## src/rtl/id_scoreboard_if.sv

```systemverilog
// id_scoreboard_if: ID-stage hazard scoreboard bundle.
// Master drives the decoded ID instruction, slave returns forwarding/stall.
//
// Signals (master -> slave):
//   ID_valid, ID_kill, ID_wrEn, ID_rD, ID_is_load, ID_ppp,
//   ID_is_branch, ID_src (src0 in top slice), ID_src_used (src0 = MSB)
// Signals (slave -> master):
//   ID_fwd_sel (src0 in top slice), ID_stall,
//   ID_stall_cause {load, partial, branch}, stall_count
interface id_scoreboard_if #(
  parameter int REG_W   = 5,
  parameter int NUM_SRC = 2,
  parameter int SELW    = 2
) ();

  logic                     ID_valid;
  logic                     ID_kill;
  logic                     ID_wrEn;
  logic [REG_W-1:0]         ID_rD;
  logic                     ID_is_load;
  logic [2:0]               ID_ppp;
  logic                     ID_is_branch;
  logic [NUM_SRC*REG_W-1:0] ID_src;
  logic [NUM_SRC-1:0]       ID_src_used;

  logic [NUM_SRC*SELW-1:0]  ID_fwd_sel;
  logic                     ID_stall;
  logic [2:0]               ID_stall_cause;
  logic [15:0]              stall_count;

  modport master (
    output ID_valid, ID_kill, ID_wrEn, ID_rD,
    output ID_is_load, ID_ppp, ID_is_branch,
    output ID_src, ID_src_used,
    input  ID_fwd_sel, ID_stall,
    input  ID_stall_cause, stall_count
  );

  modport slave (
    input  ID_valid, ID_kill, ID_wrEn, ID_rD,
    input  ID_is_load, ID_ppp, ID_is_branch,
    input  ID_src, ID_src_used,
    output ID_fwd_sel, ID_stall,
    output ID_stall_cause, stall_count
  );

endinterface

```

## src/rtl/id_scoreboard.sv

```systemverilog
// id_scoreboard: tracks in-flight writers after ID, picks forwarding
// sources and raises load-use / partial-write / branch stalls.
//
// Ports:
//   clk   - clock
//   reset - synchronous, active-high
//   bus   - id_scoreboard_if.slave (ID instruction in, fwd/stall out)
// Stage k (1..PIPE_DEPTH) lives in slot_q[k-1]; fwd_sel value k means
// "forward from stage k", 0 means "read the register file".
module id_scoreboard #(
  parameter int REG_W        = 5,
  parameter int PIPE_DEPTH   = 3,
  parameter int NUM_SRC      = 2,
  parameter int LOAD_READY   = 2,
  parameter int BR_MIN_STAGE = 2,
  parameter int SELW         = 2
) (
  input logic            clk,
  input logic            reset,
  id_scoreboard_if.slave bus
);

  typedef struct packed {
    logic             v;
    logic             wr;
    logic [REG_W-1:0] rd;
    logic             ld;
    logic             part;
  } slot_t;

  slot_t       slot_q [PIPE_DEPTH];
  slot_t       slot_in;
  logic [15:0] cnt_q;

  logic [REG_W-1:0] src_a [NUM_SRC];
  logic             used_a [NUM_SRC];
  logic             hit   [NUM_SRC];
  int               mk    [NUM_SRC];
  logic             mld   [NUM_SRC];
  logic             mpt   [NUM_SRC];

  logic                    hz_ld;
  logic                    hz_pt;
  logic                    hz_br;
  logic                    any_hz;
  logic                    issue;
  logic                    stall;
  logic [NUM_SRC*SELW-1:0] sel_c;

  // Source s sits in the top-most slice for s=0.
  for (genvar g = 0; g < NUM_SRC; g++) begin : g_src
    assign src_a[g]  = bus.ID_src[(NUM_SRC-1-g)*REG_W +: REG_W];
    assign used_a[g] = bus.ID_src_used[NUM_SRC-1-g];
  end

  // Scan oldest to youngest so the youngest match overwrites.
  always_comb begin
    for (int s = 0; s < NUM_SRC; s++) begin
      hit[s] = 1'b0;
      mk[s]  = 0;
      mld[s] = 1'b0;
      mpt[s] = 1'b0;
      for (int k = PIPE_DEPTH-1; k >= 0; k--) begin
        if (slot_q[k].v && slot_q[k].wr &&
            slot_q[k].rd == src_a[s]) begin
          hit[s] = 1'b1;
          mk[s]  = k + 1;
          mld[s] = slot_q[k].ld;
          mpt[s] = slot_q[k].part;
        end
      end
    end
  end

  // Per-source resolution, first fitting rule wins.
  always_comb begin
    hz_ld = 1'b0;
    hz_pt = 1'b0;
    hz_br = 1'b0;
    sel_c = '0;
    for (int s = 0; s < NUM_SRC; s++) begin
      if (used_a[s] && hit[s]) begin
        if (mld[s] && mk[s] < LOAD_READY)
          hz_ld = 1'b1;
        else if (mpt[s])
          hz_pt = 1'b1;
        else if (bus.ID_is_branch &&
                 mk[s] < BR_MIN_STAGE)
          hz_br = 1'b1;
        else
          sel_c[(NUM_SRC-1-s)*SELW +: SELW] =
            SELW'(mk[s]);
      end
    end
  end

  assign issue  = bus.ID_valid & ~bus.ID_kill;
  assign any_hz = hz_ld | hz_pt | hz_br;
  assign stall  = issue & any_hz;

  assign bus.ID_stall       = stall;
  assign bus.ID_stall_cause = issue ?
                              {hz_ld, hz_pt, hz_br} : 3'b000;
  // A partially resolved operand set is useless, so all selects drop.
  assign bus.ID_fwd_sel     = any_hz ? '0 : sel_c;
  assign bus.stall_count    = cnt_q;

  always_comb begin
    slot_in = '0;
    if (issue && !stall) begin
      slot_in.v    = 1'b1;
      slot_in.wr   = bus.ID_wrEn;
      slot_in.rd   = bus.ID_rD;
      slot_in.ld   = bus.ID_is_load;
      slot_in.part = |bus.ID_ppp;
    end
  end

  always_ff @(posedge clk) begin
    if (reset) begin
      for (int k = 0; k < PIPE_DEPTH; k++)
        slot_q[k] <= '0;
      cnt_q <= '0;
    end else begin
      slot_q[0] <= slot_in;
      for (int k = 1; k < PIPE_DEPTH; k++)
        slot_q[k] <= slot_q[k-1];
      if (stall && cnt_q != 16'hFFFF)
        cnt_q <= cnt_q + 16'd1;
    end
  end

endmodule

```

## src/flat_wrapper.sv

```systemverilog
// flat-port wrapper written by rule: the top's interface ports become plain ports
module id_scoreboard_flat 
#(
  parameter int REG_W        = 5,
  parameter int PIPE_DEPTH   = 3,
  parameter int NUM_SRC      = 2,
  parameter int LOAD_READY   = 2,
  parameter int BR_MIN_STAGE = 2,
  parameter int SELW         = 2
)
  (clk, reset, bus_ID_valid, bus_ID_kill, bus_ID_wrEn, bus_ID_rD, bus_ID_is_load, bus_ID_ppp, bus_ID_is_branch, bus_ID_src, bus_ID_src_used, bus_ID_fwd_sel, bus_ID_stall, bus_ID_stall_cause, bus_stall_count);
  id_scoreboard_if #(.REG_W(REG_W), .NUM_SRC(NUM_SRC), .SELW(SELW)) bus_i ();
  input logic clk;
  input logic reset;
  input wire logic [$bits(bus_i.ID_valid)-1:0] bus_ID_valid;
  input wire logic [$bits(bus_i.ID_kill)-1:0] bus_ID_kill;
  input wire logic [$bits(bus_i.ID_wrEn)-1:0] bus_ID_wrEn;
  input wire logic [$bits(bus_i.ID_rD)-1:0] bus_ID_rD;
  input wire logic [$bits(bus_i.ID_is_load)-1:0] bus_ID_is_load;
  input wire logic [$bits(bus_i.ID_ppp)-1:0] bus_ID_ppp;
  input wire logic [$bits(bus_i.ID_is_branch)-1:0] bus_ID_is_branch;
  input wire logic [$bits(bus_i.ID_src)-1:0] bus_ID_src;
  input wire logic [$bits(bus_i.ID_src_used)-1:0] bus_ID_src_used;
  output wire logic [$bits(bus_i.ID_fwd_sel)-1:0] bus_ID_fwd_sel;
  output wire logic [$bits(bus_i.ID_stall)-1:0] bus_ID_stall;
  output wire logic [$bits(bus_i.ID_stall_cause)-1:0] bus_ID_stall_cause;
  output wire logic [$bits(bus_i.stall_count)-1:0] bus_stall_count;
  assign bus_i.ID_valid = bus_ID_valid;
  assign bus_i.ID_kill = bus_ID_kill;
  assign bus_i.ID_wrEn = bus_ID_wrEn;
  assign bus_i.ID_rD = bus_ID_rD;
  assign bus_i.ID_is_load = bus_ID_is_load;
  assign bus_i.ID_ppp = bus_ID_ppp;
  assign bus_i.ID_is_branch = bus_ID_is_branch;
  assign bus_i.ID_src = bus_ID_src;
  assign bus_i.ID_src_used = bus_ID_src_used;
  assign bus_ID_fwd_sel = bus_i.ID_fwd_sel;
  assign bus_ID_stall = bus_i.ID_stall;
  assign bus_ID_stall_cause = bus_i.ID_stall_cause;
  assign bus_stall_count = bus_i.stall_count;
  id_scoreboard #(.REG_W(REG_W), .PIPE_DEPTH(PIPE_DEPTH), .NUM_SRC(NUM_SRC), .LOAD_READY(LOAD_READY), .BR_MIN_STAGE(BR_MIN_STAGE), .SELW(SELW)) u_core (.clk(clk), .reset(reset), .bus(bus_i));
endmodule
```

## config.mk

```make
export PLATFORM = ihp-sg13g2
export DESIGN_NAME = id_scoreboard_flat
export DESIGN_NICKNAME = d
export VERILOG_FILES = /design/src/rtl/id_scoreboard_if.sv /design/src/rtl/id_scoreboard.sv /design/src/flat_wrapper.sv
export SDC_FILE = /design/constraint.sdc
export NUM_CORES = 1
export LEC_CHECK = 0
export ABC_CLOCK_PERIOD_IN_PS = 5600
export BUFFER_PORTS_ARGS = -buffer_cell sg13g2_buf_4
export CORE_MARGIN = 22
export CORE_UTILIZATION = 40
export DETAILED_ROUTE_END_ITERATION = 8
export HOLD_SLACK_MARGIN = 0.08
export SYNTH_ARGS = -nofsm -noshare
export SYNTH_HDL_FRONTEND = slang
export SYNTH_SLANG_ARGS = --single-unit
```

## constraint.sdc

```tcl
create_clock -name clk -period 5.6 [get_ports clk]
set_input_delay 1.12 -clock clk [delete_from_list [all_inputs] [get_ports clk]]
set_output_delay 1.12 -clock clk [all_outputs]
set_load 0.005 [all_outputs]
```

==> results by group, run 1 <==
Die
  – Io pins: 51
  – Chip Height: 148 µm
  – Initial Util: 41.0%
  – DIE AREA: 0.0220 mm²
  – Chip width: 148 µm
  – N_taps: 0
  – Core Area: 0.0106 mm²
  – Core Rows: 27

Route
  – Total Wirelength: 8050 µm
  – Routed WL per cell: 21.9 µm
  – DRC errors left: 0
  – Vias: 1957
  – Iter 0 DRT Violations: 113
  – Pre-antenna DRT Iters: 4
  – Routed Antenna Nets: 0
  – Via/cell ratio: 5.33

Final layout
  – Multi-input logic area: 0.00216 mm²
  – Fillers: 638
  – Ant. Diodes: 0
  – Layout cell share with drive strength beyond 1: 19.1%
  – Reg area: 0.00201 mm²
  – Area Growth Syn to Fin: 26.4%
  – Nets@finish: 389
  – Fin util: 51.8%
  – Final std cells w/o fill: 367

Clocking
  – CTS tree: built
  – Root buffer cell: buf_4
  – Post-CTS Hold Buffers: 0
  – Number of buffers on the longest clock path: 2
  – Post-cts resize count: 0
  – Inserted Clock Buffers: 9
  – Reg clk slew, reported paths: 0.04 ns
  – Worst-Skew Late Latency: 0.23 ns
  – Post-CTS setup buffers: 0
  – CTS Sinks: 41
  – H-tree depth: 3

Critical path
  – Critical setup path kind: in2out
  – CP Capture Type: primary output
  – Worst path most repeated cell: buf_4
  – Reg-to-reg setup timing slack: 3.66 ns
  – Crit path DAT: 2.52 ns
  – Worst Path Max Fanout: 7
  – Slowest cell on crit path: nor4_2
  – Worst path cell trace: buf_4 -> xor2_1 -> nor4_2 -> nand3_1 -> and2_1 -> and4_2 -> nor2_1 -> nand2_1 -> nor3_1 -> buf_4
  – Critical path startpoint category: input pin
  – Slowest Stage Delay on Critical Path: 0.28 ns
  – Worst Path Required: 4.48 ns

Placement
  – Routability Congestion: 0.487
  – PortBufs: 50
  – Final HPWL DP: 6670 µm
  – Placed insts: 351

Power and ir drop
  – Leakage: 0.340 µW
  – Power Density: 104 mW/mm²
  – Tot Pwr: 568 µW
  – Max VDD drop: 0.895 mV

STA
  – Clock Skew: 0.00895 ns
  – Min cycle time layout: 3.64 ns
  – Unrepaired setup endpoints after global routing: false
  – Relative slew slack: 85.6%
  – Max Freq: 0.275 GHz
  – Final Max Slew Viols: 0
  – Setup TNS: 0 ns
  – Fin. Hold Viols: 0
  – Pins over their fanout limit: 0
  – Final period util: 64.9%
  – Slew @ Worst Pin: 0.360 ns
  – Setup-failing EPs final: 0
  – Final hold slack: 0.280 ns

Synthesis
  – Post-Syn Area: 0.00434 mm²
  – Synthesized instance count: 259
  – Yosys warnings: 2
  – Cell variety after synth: 33
  – Sequential area share after synthesis: 46.3%
  – Yosys reg bits: 41
  – Syn avg cell area: 16.8 µm²

GRT
  – Vias in the first global route: 2039
  – Antenna violations before repair: 0
  – First-pass GRT wire length: 12700 µm
  – Total GRT Usage: 5.27%
  – Congestion Overflow GR: 0
  – Largest net degree at the start of global routing: 9

Run status
  – Status: complete, no violations

Worst hold path
  – Hold Crit Class: reg2reg

Flow run
  – Max Cap Violations: 0
==> placed cells by master (no fill, tap or decap), types with 3 or more instances in the layout <==
master    count
and4_1        7
nand2_1      12
buf_1        10
tiehi        41
nor3_2        3
xor2_1       30
dfrbpq_1     41
buf_4        59
inv_1        17
nor2_1       24
a21oi_1      13
nand4_1       4
nand3_1      14
nor4_2        3
mux2_1        8
or3_1         6
nor2b_1      23
and2_1       11
nor3_1       13
or4_1         3
o21ai_1      12
==> logic make-up after synthesis <==
family / share of synthesized area [%]
muxes: 3.34
xor gates and xnor gates: 10.4
and+or+nand+nor: 30.0
other: 0.167
buffers and inverters: 3.85
DFF: 46.3
AOI/OAI and AO/OA: 6.02
==> cell type report <==
cell class	instances	area share, %
multi-input combinational	199	39.3
timing repair buffer	60	14.6
sequential	41	36.6
clock buffer	9	2.38
tie	41	5.43
inverter	10	0.992
clock inverter	7	0.695
==> report_power, final <==
group	total, µW	switching [µW]	internal, µW
registers	401	2.10	399
logic	35.0	17.5	17.5
clock network	132	69.2	62.8
==> cell usage after synthesis, drive strengths merged <==
| cell type | count | area, µm² |
|---|---|---|
| inv | 10 | 54.4 |
| nand2b | 1 | 9.07 |
| nor3 | 16 | 167 |
| nor2 | 26 | 196 |
| nand4 | 4 | 43.5 |
| and4 | 9 | 134 |
| nor2b | 23 | 209 |
| xor2 | 30 | 435 |
| a21o | 1 | 12.7 |
| and2 | 11 | 99.8 |
| nand2 | 13 | 98.0 |
| nor4 | 4 | 76.2 |
| dfrbpq | 41 | 2010 |
| dlygate4sd2 | 1 | 14.5 |
| tiehi | 1 | 7.26 |
| or4 | 3 | 43.5 |
| mux2 | 8 | 145 |
| and3 | 1 | 12.7 |
| nand3 | 14 | 127 |
| or3 | 6 | 76.2 |
| buf | 7 | 98.0 |
| a22oi | 2 | 21.7 |
| or2 | 1 | 9.07 |
| o21ai | 12 | 109 |
| a21oi | 13 | 118 |
| xnor2 | 1 | 14.5 |
==> critical path: cells and delay by family <==
kind,cells,cell delay [ns]
AND/OR/NAND/NOR,7,1.10
buffers and inverters,2,0.20
XOR/XNOR,1,0.11
==> registers in the layout, summed over array words and instances (netlist names) <==
register and flops:
u_core.bus.stall_count 16, u_core.slot_q 25
==> stage by stage <==
stage | setup slack (ns) | instance area (µm²)
finish | 1.96 | 5480
global route | 1.87 | 5480
CTS | 1.98 | 5480
detailed placement | 1.99 | 5320
global placement | 2.01 | 5320
floorplan | 2.25 | 4630
==> path summary, 6_finish.rpt <==
path,to,cells after the start,from
hold / removal,u_core.slot_q[0][16],1,u_core.slot_q[0][7]
hold reg to reg,u_core.slot_q[0][16],1,u_core.slot_q[0][7]
setup / recovery,bus_ID_fwd_sel[1],10,bus_ID_src[9]
setup reg to reg,u_core.bus.stall_count[3],9,u_core.slot_q[0][6]
==> per-layer routing <==
metal   up-vias  global-route usage, %  wire, µm
Metal1     1088                      -         -
Metal2      849                   13.1      4360
Metal3       20                   8.54      3610
Metal4        0                      0        87
Metal5        -                      0         0
No activity file was read; power rests on OpenSTA's default activity.
==> run 2, diff against run 1 <==
ABC_CLOCK_PERIOD_IN_PS = 3300   (was 5600)
clock period = 3.3 ns   (was 5.6 ns; I/O delays follow)
==> run 2 against run 1 <==
Die area unchanged. Setup slack got worse by 1.4 ns. Global-route usage increased by 0.11 points. Utilization unchanged.
==> results by group, run 2 (synthesized netlist as in run 1, its figures left out) <==
Power and ir drop
  – Sw frac: 15.5%
  – Leakage: 0.341 µW
  – Clk network pwr share: 23.1%
  – Power Density: 176 mW/mm²
  – Sequential power share: 70.7%
  – Net Switching: 150 µW
  – Power share of the combinational group: 6.2%
  – Power Internal: 813 µW
  – Max VDD drop: 2.27 mV

Clocking
  – Post-CTS setup buffers: 0
  – Post-cts resize count: 0
  – CTS Sinks: 41
  – Root buffer cell: buf_4
  – Inserted Clock Buffers: 9
  – CTS tree: built
  – Reg clk slew, reported paths: 0.04 ns
  – Worst-Skew Late Latency: 0.23 ns
  – H-tree depth: 3
  – Post-CTS Hold Buffers: 0
  – Number of buffers on the longest clock path: 2

Critical path
  – Crit path DAT: 2.03 ns
  – Worst Path Max Fanout: 7
  – Critical setup path kind: in2out
  – Worst Path Required: 2.64 ns
  – Critical path startpoint category: input pin
  – CP Capture Type: primary output

Die
  – Initial Util: 41.0%
  – Io pins: 51
  – N_taps: 0
  – Core Area: 0.0106 mm²
  – DIE AREA: 0.0220 mm²
  – Chip Height: 148 µm
  – Core Rows: 27
  – Chip width: 148 µm

Final layout
  – Ant. Diodes: 0
  – Most frequent cells in the layout: 59 x buf_4, 41 x dfrbpq_1, 41 x tiehi
  – Fin util: 51.8%
  – Most common cell after layout, fill and taps aside: buf_4
  – Max reg flops: 25
  – Largest register by flop count: u_core.slot_q
  – Nets@finish: 389
  – Area Growth Syn to Fin: 26.4%
  – Layout cell share with drive strength beyond 1: 19.1%

STA
  – Max Freq: 0.372 GHz
  – Fin. Hold Viols: 0
  – Final period util: 81.5%
  – Min cycle time layout: 2.69 ns
  – Relative slew slack: 85.6%
  – Setup TNS: 0 ns
  – Clock Skew: 0.00481 ns
  – Unrepaired setup endpoints after global routing: false
  – Pins over their fanout limit: 0
  – Final Max Slew Viols: 0
  – Slew @ Worst Pin: 0.362 ns
  – Setup-failing EPs final: 0

GRT
  – Vias in the first global route: 2048
  – Largest net degree at the start of global routing: 9
  – Congestion Overflow GR: 0
  – Antenna violations before repair: 0
  – First-pass GRT wire length: 13100 µm
  – Total GRT Usage: 5.37%

Placement
  – PortBufs: 50
  – Routability Congestion: 0.489
  – Final HPWL DP: 6820 µm

Route
  – Vias: 1902
  – DRC errors left: 0
  – Iter 0 DRT Violations: 71
  – Total Wirelength: 8240 µm
  – Routed WL per cell: 22.4 µm
  – Via/cell ratio: 5.18
  – Pre-antenna DRT Iters: 4
  – Routed Antenna Nets: 0

Flow run
  – Max Cap Violations: 0

Worst hold path
  – Hold Crit Class: reg2reg

Run status
  – Status: complete, no violations
## run 2: cell counts in the layout (fill, tap and decap cells not counted)
No cell type changed its count.
## run 2: power by group through the flow
stage	clock network (µW)	registers (µW)	logic, µW
after CTS	232	681	59.9
after floorplan	0	688	33.8
after global placement	0	690	58.2
after detailed placement	0	690	59.5
after global routing	250	680	66.5
final	223	681	60.1
## run 2: per-layer routing
metal / global-route usage [%] / routed length [µm] / vias up
Metal1: - / - / 1090
Metal2: 13.8 / 4630 / 804
Metal3: 8.40 / 3530 / 8
Metal4: 0 / 79 / 0
Metal5: 0 / 0 / -
## run 2: stage by stage
stage | hold slack [ns] | cell area, µm² | total power [µW] | instances | worst slack, ns
after floorplan | 0.257 | 4630 | 722 | 299 | 0.873
after global placement | 0.259 | 5320 | 748 | 351 | 0.627
after detailed placement | 0.270 | 5320 | 749 | 351 | 0.597
after CTS | 0.283 | 5480 | 972 | 367 | 0.596
after global routing | 0.293 | 5480 | 997 | 367 | 0.450
final | 0.277 | 5480 | 964 | 367 | 0.609
## run 2: layout make-up
cell class | instances | area [µm²]
Sequential cell | 41 | 2010
Fill cell | 630 | 5100
Multi-Input combinational cell | 199 | 2160
Inverter | 10 | 54.4
Clock buffer | 9 | 131
Clock inverter | 7 | 38.1
Timing Repair Buffer | 60 | 798
Tie cell | 41 | 298
## run 2: final timing paths
kind	start	endpoint	slack (ns)	depth (start not counted)
worst max-delay path	bus_ID_src[9]	bus_ID_fwd_sel[1]	0.61	10
worst min-delay path	u_core.slot_q[0][7]	u_core.slot_q[0][16]	0.28	1
worst max register to register	u_core.slot_q[0][6]	u_core.bus.stall_count[3]	1.38	9
worst min register to register	u_core.slot_q[0][7]	u_core.slot_q[0][16]	0.28	1
## run 2: critical path, stage by stage
cell,delay (ns)
buf_4,0.07
xor2_1,0.11
nor4_2,0.27
nand3_1,0.12
and2_1,0.10
and4_2,0.12
nor2_1,0.20
nand2_1,0.12
nor3_1,0.13
buf_4,0.12
==> run 3, diff against run 2 <==
ABC_CLOCK_PERIOD_IN_PS = 2300   (was 3300)
clock period = 2.3 ns   (was 3.3 ns; I/O delays follow)
==> run 3 against run 2 <==
Die area did not move. Combinational power rose by 44%. Sequential cell count did not move. Register-to-register slack got worse by 0.92 ns. Cell count rose by 1.1%. Wire length rose by 0.57%. Setup slack got worse by 0.47 ns. Sequential power rose by 43%.
==> results by group, run 3 (synthesized netlist as in run 1, its figures left out) <==
Run status
  – Status: complete, no violations

Power and ir drop
  – Sw frac: 15.5%
  – Leakage: 0.342 µW
  – Power Internal: 1170 µW
  – Power share of the combinational group: 6.3%
  – Net Switching: 215 µW
  – Clk network pwr share: 23.1%
  – Sequential power share: 70.7%
  – Power Density: 251 mW/mm²
  – Max VDD drop: 2.11 mV

STA
  – Setup ws final: 0.140 ns
  – Min cycle time layout: 2.16 ns
  – Setup TNS: 0 ns
  – Unrepaired setup endpoints after global routing: false
  – Final Max Slew Viols: 0
  – Pins over their fanout limit: 0
  – Final period util: 93.9%
  – Relative slew slack: 82.3%
  – Max Freq: 0.463 GHz
  – Clock Skew: 0.00582 ns
  – Slew @ Worst Pin: 0.445 ns
  – Fin. Hold Viols: 0
  – Setup-failing EPs final: 0

Route
  – Via/cell ratio: 5.27
  – WL Metal3: 3660 µm
  – WL Metal2: 4510 µm
  – Iter 0 DRT Violations: 69
  – Routed WL per cell: 22.3 µm
  – DRC errors left: 0
  – Metal4 WL post-DR: 112 µm
  – Vias: 1955
  – Routed Antenna Nets: 0
  – Total Wirelength: 8280 µm
  – Pre-antenna DRT Iters: 4

Critical path
  – CP Capture Type: primary output
  – Worst path most repeated cell: buf_4
  – Worst path cell trace: buf_4 -> xor2_1 -> nor3_1 -> nand3_1 -> o21ai_1 -> and4_2 -> nor2_2 -> buf_1 -> nor2_1 -> buf_4
  – Worst Path Max Fanout: 6
  – Reg-to-reg setup timing slack: 0.46 ns
  – Crit path DAT: 1.70 ns
  – Slowest cell on crit path: and4_2
  – Worst Path Required: 1.84 ns
  – Slowest Stage Delay on Critical Path: 0.24 ns
  – Critical setup path kind: in2out
  – Critical path startpoint category: input pin

Die
  – Chip Height: 148 µm
  – Initial Util: 41.0%
  – Io pins: 51
  – Core Area: 0.0106 mm²
  – Core Rows: 27
  – N_taps: 0
  – Chip width: 148 µm
  – DIE AREA: 0.0220 mm²

Final layout
  – Nets@finish: 393
  – Most common cell after layout, fill and taps aside: buf_4
  – Area Growth Syn to Fin: 27.2%
  – Ant. Diodes: 0
  – Layout cell share with drive strength beyond 1: 19.4%
  – Largest register by flop count: u_core.slot_q
  – Max reg flops: 25
  – Most frequent cells in the layout: 59 x buf_4, 41 x dfrbpq_1, 41 x tiehi

GRT
  – First-pass GRT wire length: 13200 µm
  – Largest net degree at the start of global routing: 9
  – Antenna violations before repair: 0
  – Total GRT Usage: 5.42%
  – Congestion Overflow GR: 0
  – Vias in the first global route: 2073

Worst hold path
  – Hold Crit Class: reg2reg

Placement
  – Final HPWL DP: 6700 µm
  – Pre-CTS setup slack: 0.0944 ns
  – Routability Congestion: 0.489
  – PortBufs: 50

Clocking
  – Reg clk slew, reported paths: 0.04 ns
  – Post-CTS Hold Buffers: 0
  – CTS tree: built
  – H-tree depth: 3
  – Worst-Skew Late Latency: 0.23 ns
  – CTS Sinks: 41
  – Root buffer cell: buf_4
  – Inserted Clock Buffers: 9
  – Number of buffers on the longest clock path: 2

Flow run
  – Max Cap Violations: 0
## run 3: changes by cell type in the layout (fill, tap and decap cells not counted), sizes merged
cell  change
buf       +4
## run 3: timing repair
action	in CTS	in global routing
endpoints found under the setup margin	0	4
gates resized for setup	0	1
setup buffers	0	1
## run 3: metrics by stage
| stage | hold WS, ns | utilization, % | instances | total power (µW) | cell area [µm²] |
|---|---|---|---|---|---|
| 2_1_floorplan | 0.257 | - | 299 | 1040 | 4630 |
| 3_3_place_gp | 0.258 | 50.4 | 354 | 1070 | 5340 |
| 3_5_place_dp | 0.267 | 50.4 | 354 | 1070 | 5340 |
| 4_1_cts | 0.274 | 52.0 | 370 | 1390 | 5510 |
| 5_1_grt | 0.276 | 52.2 | 371 | 1430 | 5520 |
| 6_report | 0.273 | 52.2 | 371 | 1380 | 5520 |
## run 3: path summary, 6_finish.rpt
kind                               end  cells past startpoint                 from
min               u_core.slot_q[0][16]                      1  u_core.slot_q[0][7]
max                       bus_ID_stall                     10        bus_ID_src[6]
max reg2reg  u_core.bus.stall_count[2]                      9  u_core.slot_q[0][6]
min reg2reg       u_core.slot_q[0][16]                      1  u_core.slot_q[0][7]
## run 3: final cells by class
cell class | count | area (µm²)
flip-flops and latches | 41 | 2010
fillers | 618 | 5060
repair buffers | 64 | 829
inverters | 10 | 54.4
multi-input cells | 199 | 2160
tie cells | 41 | 298
clock buffers | 9 | 131
clock inverters | 7 | 38.1
## run 3: worst max-delay path, delay by kind of cell
kind / cells / cell delay (ns)
buf+inv: 3 / 0.29
compound gates: 1 / 0.14
simple gates: 5 / 0.71
xor+xnor: 1 / 0.10
## run 3: per-layer routing
layer	up-vias	GRT usage (%)	share of wire (%)
Metal5	-	0	0
Metal4	0	0	1.4
Metal3	17	8.61	44
Metal2	840	13.7	54
Metal1	1098	-	-
## run 3: power by group through the flow
stage	logic [µW]	registers (µW)	clock network, µW
global route	95.4	976	359
global placement	84.1	989	0
CTS	85.7	977	332
finish	86.6	977	319
floorplan	48.5	988	0
detailed placement	84.9	990	0
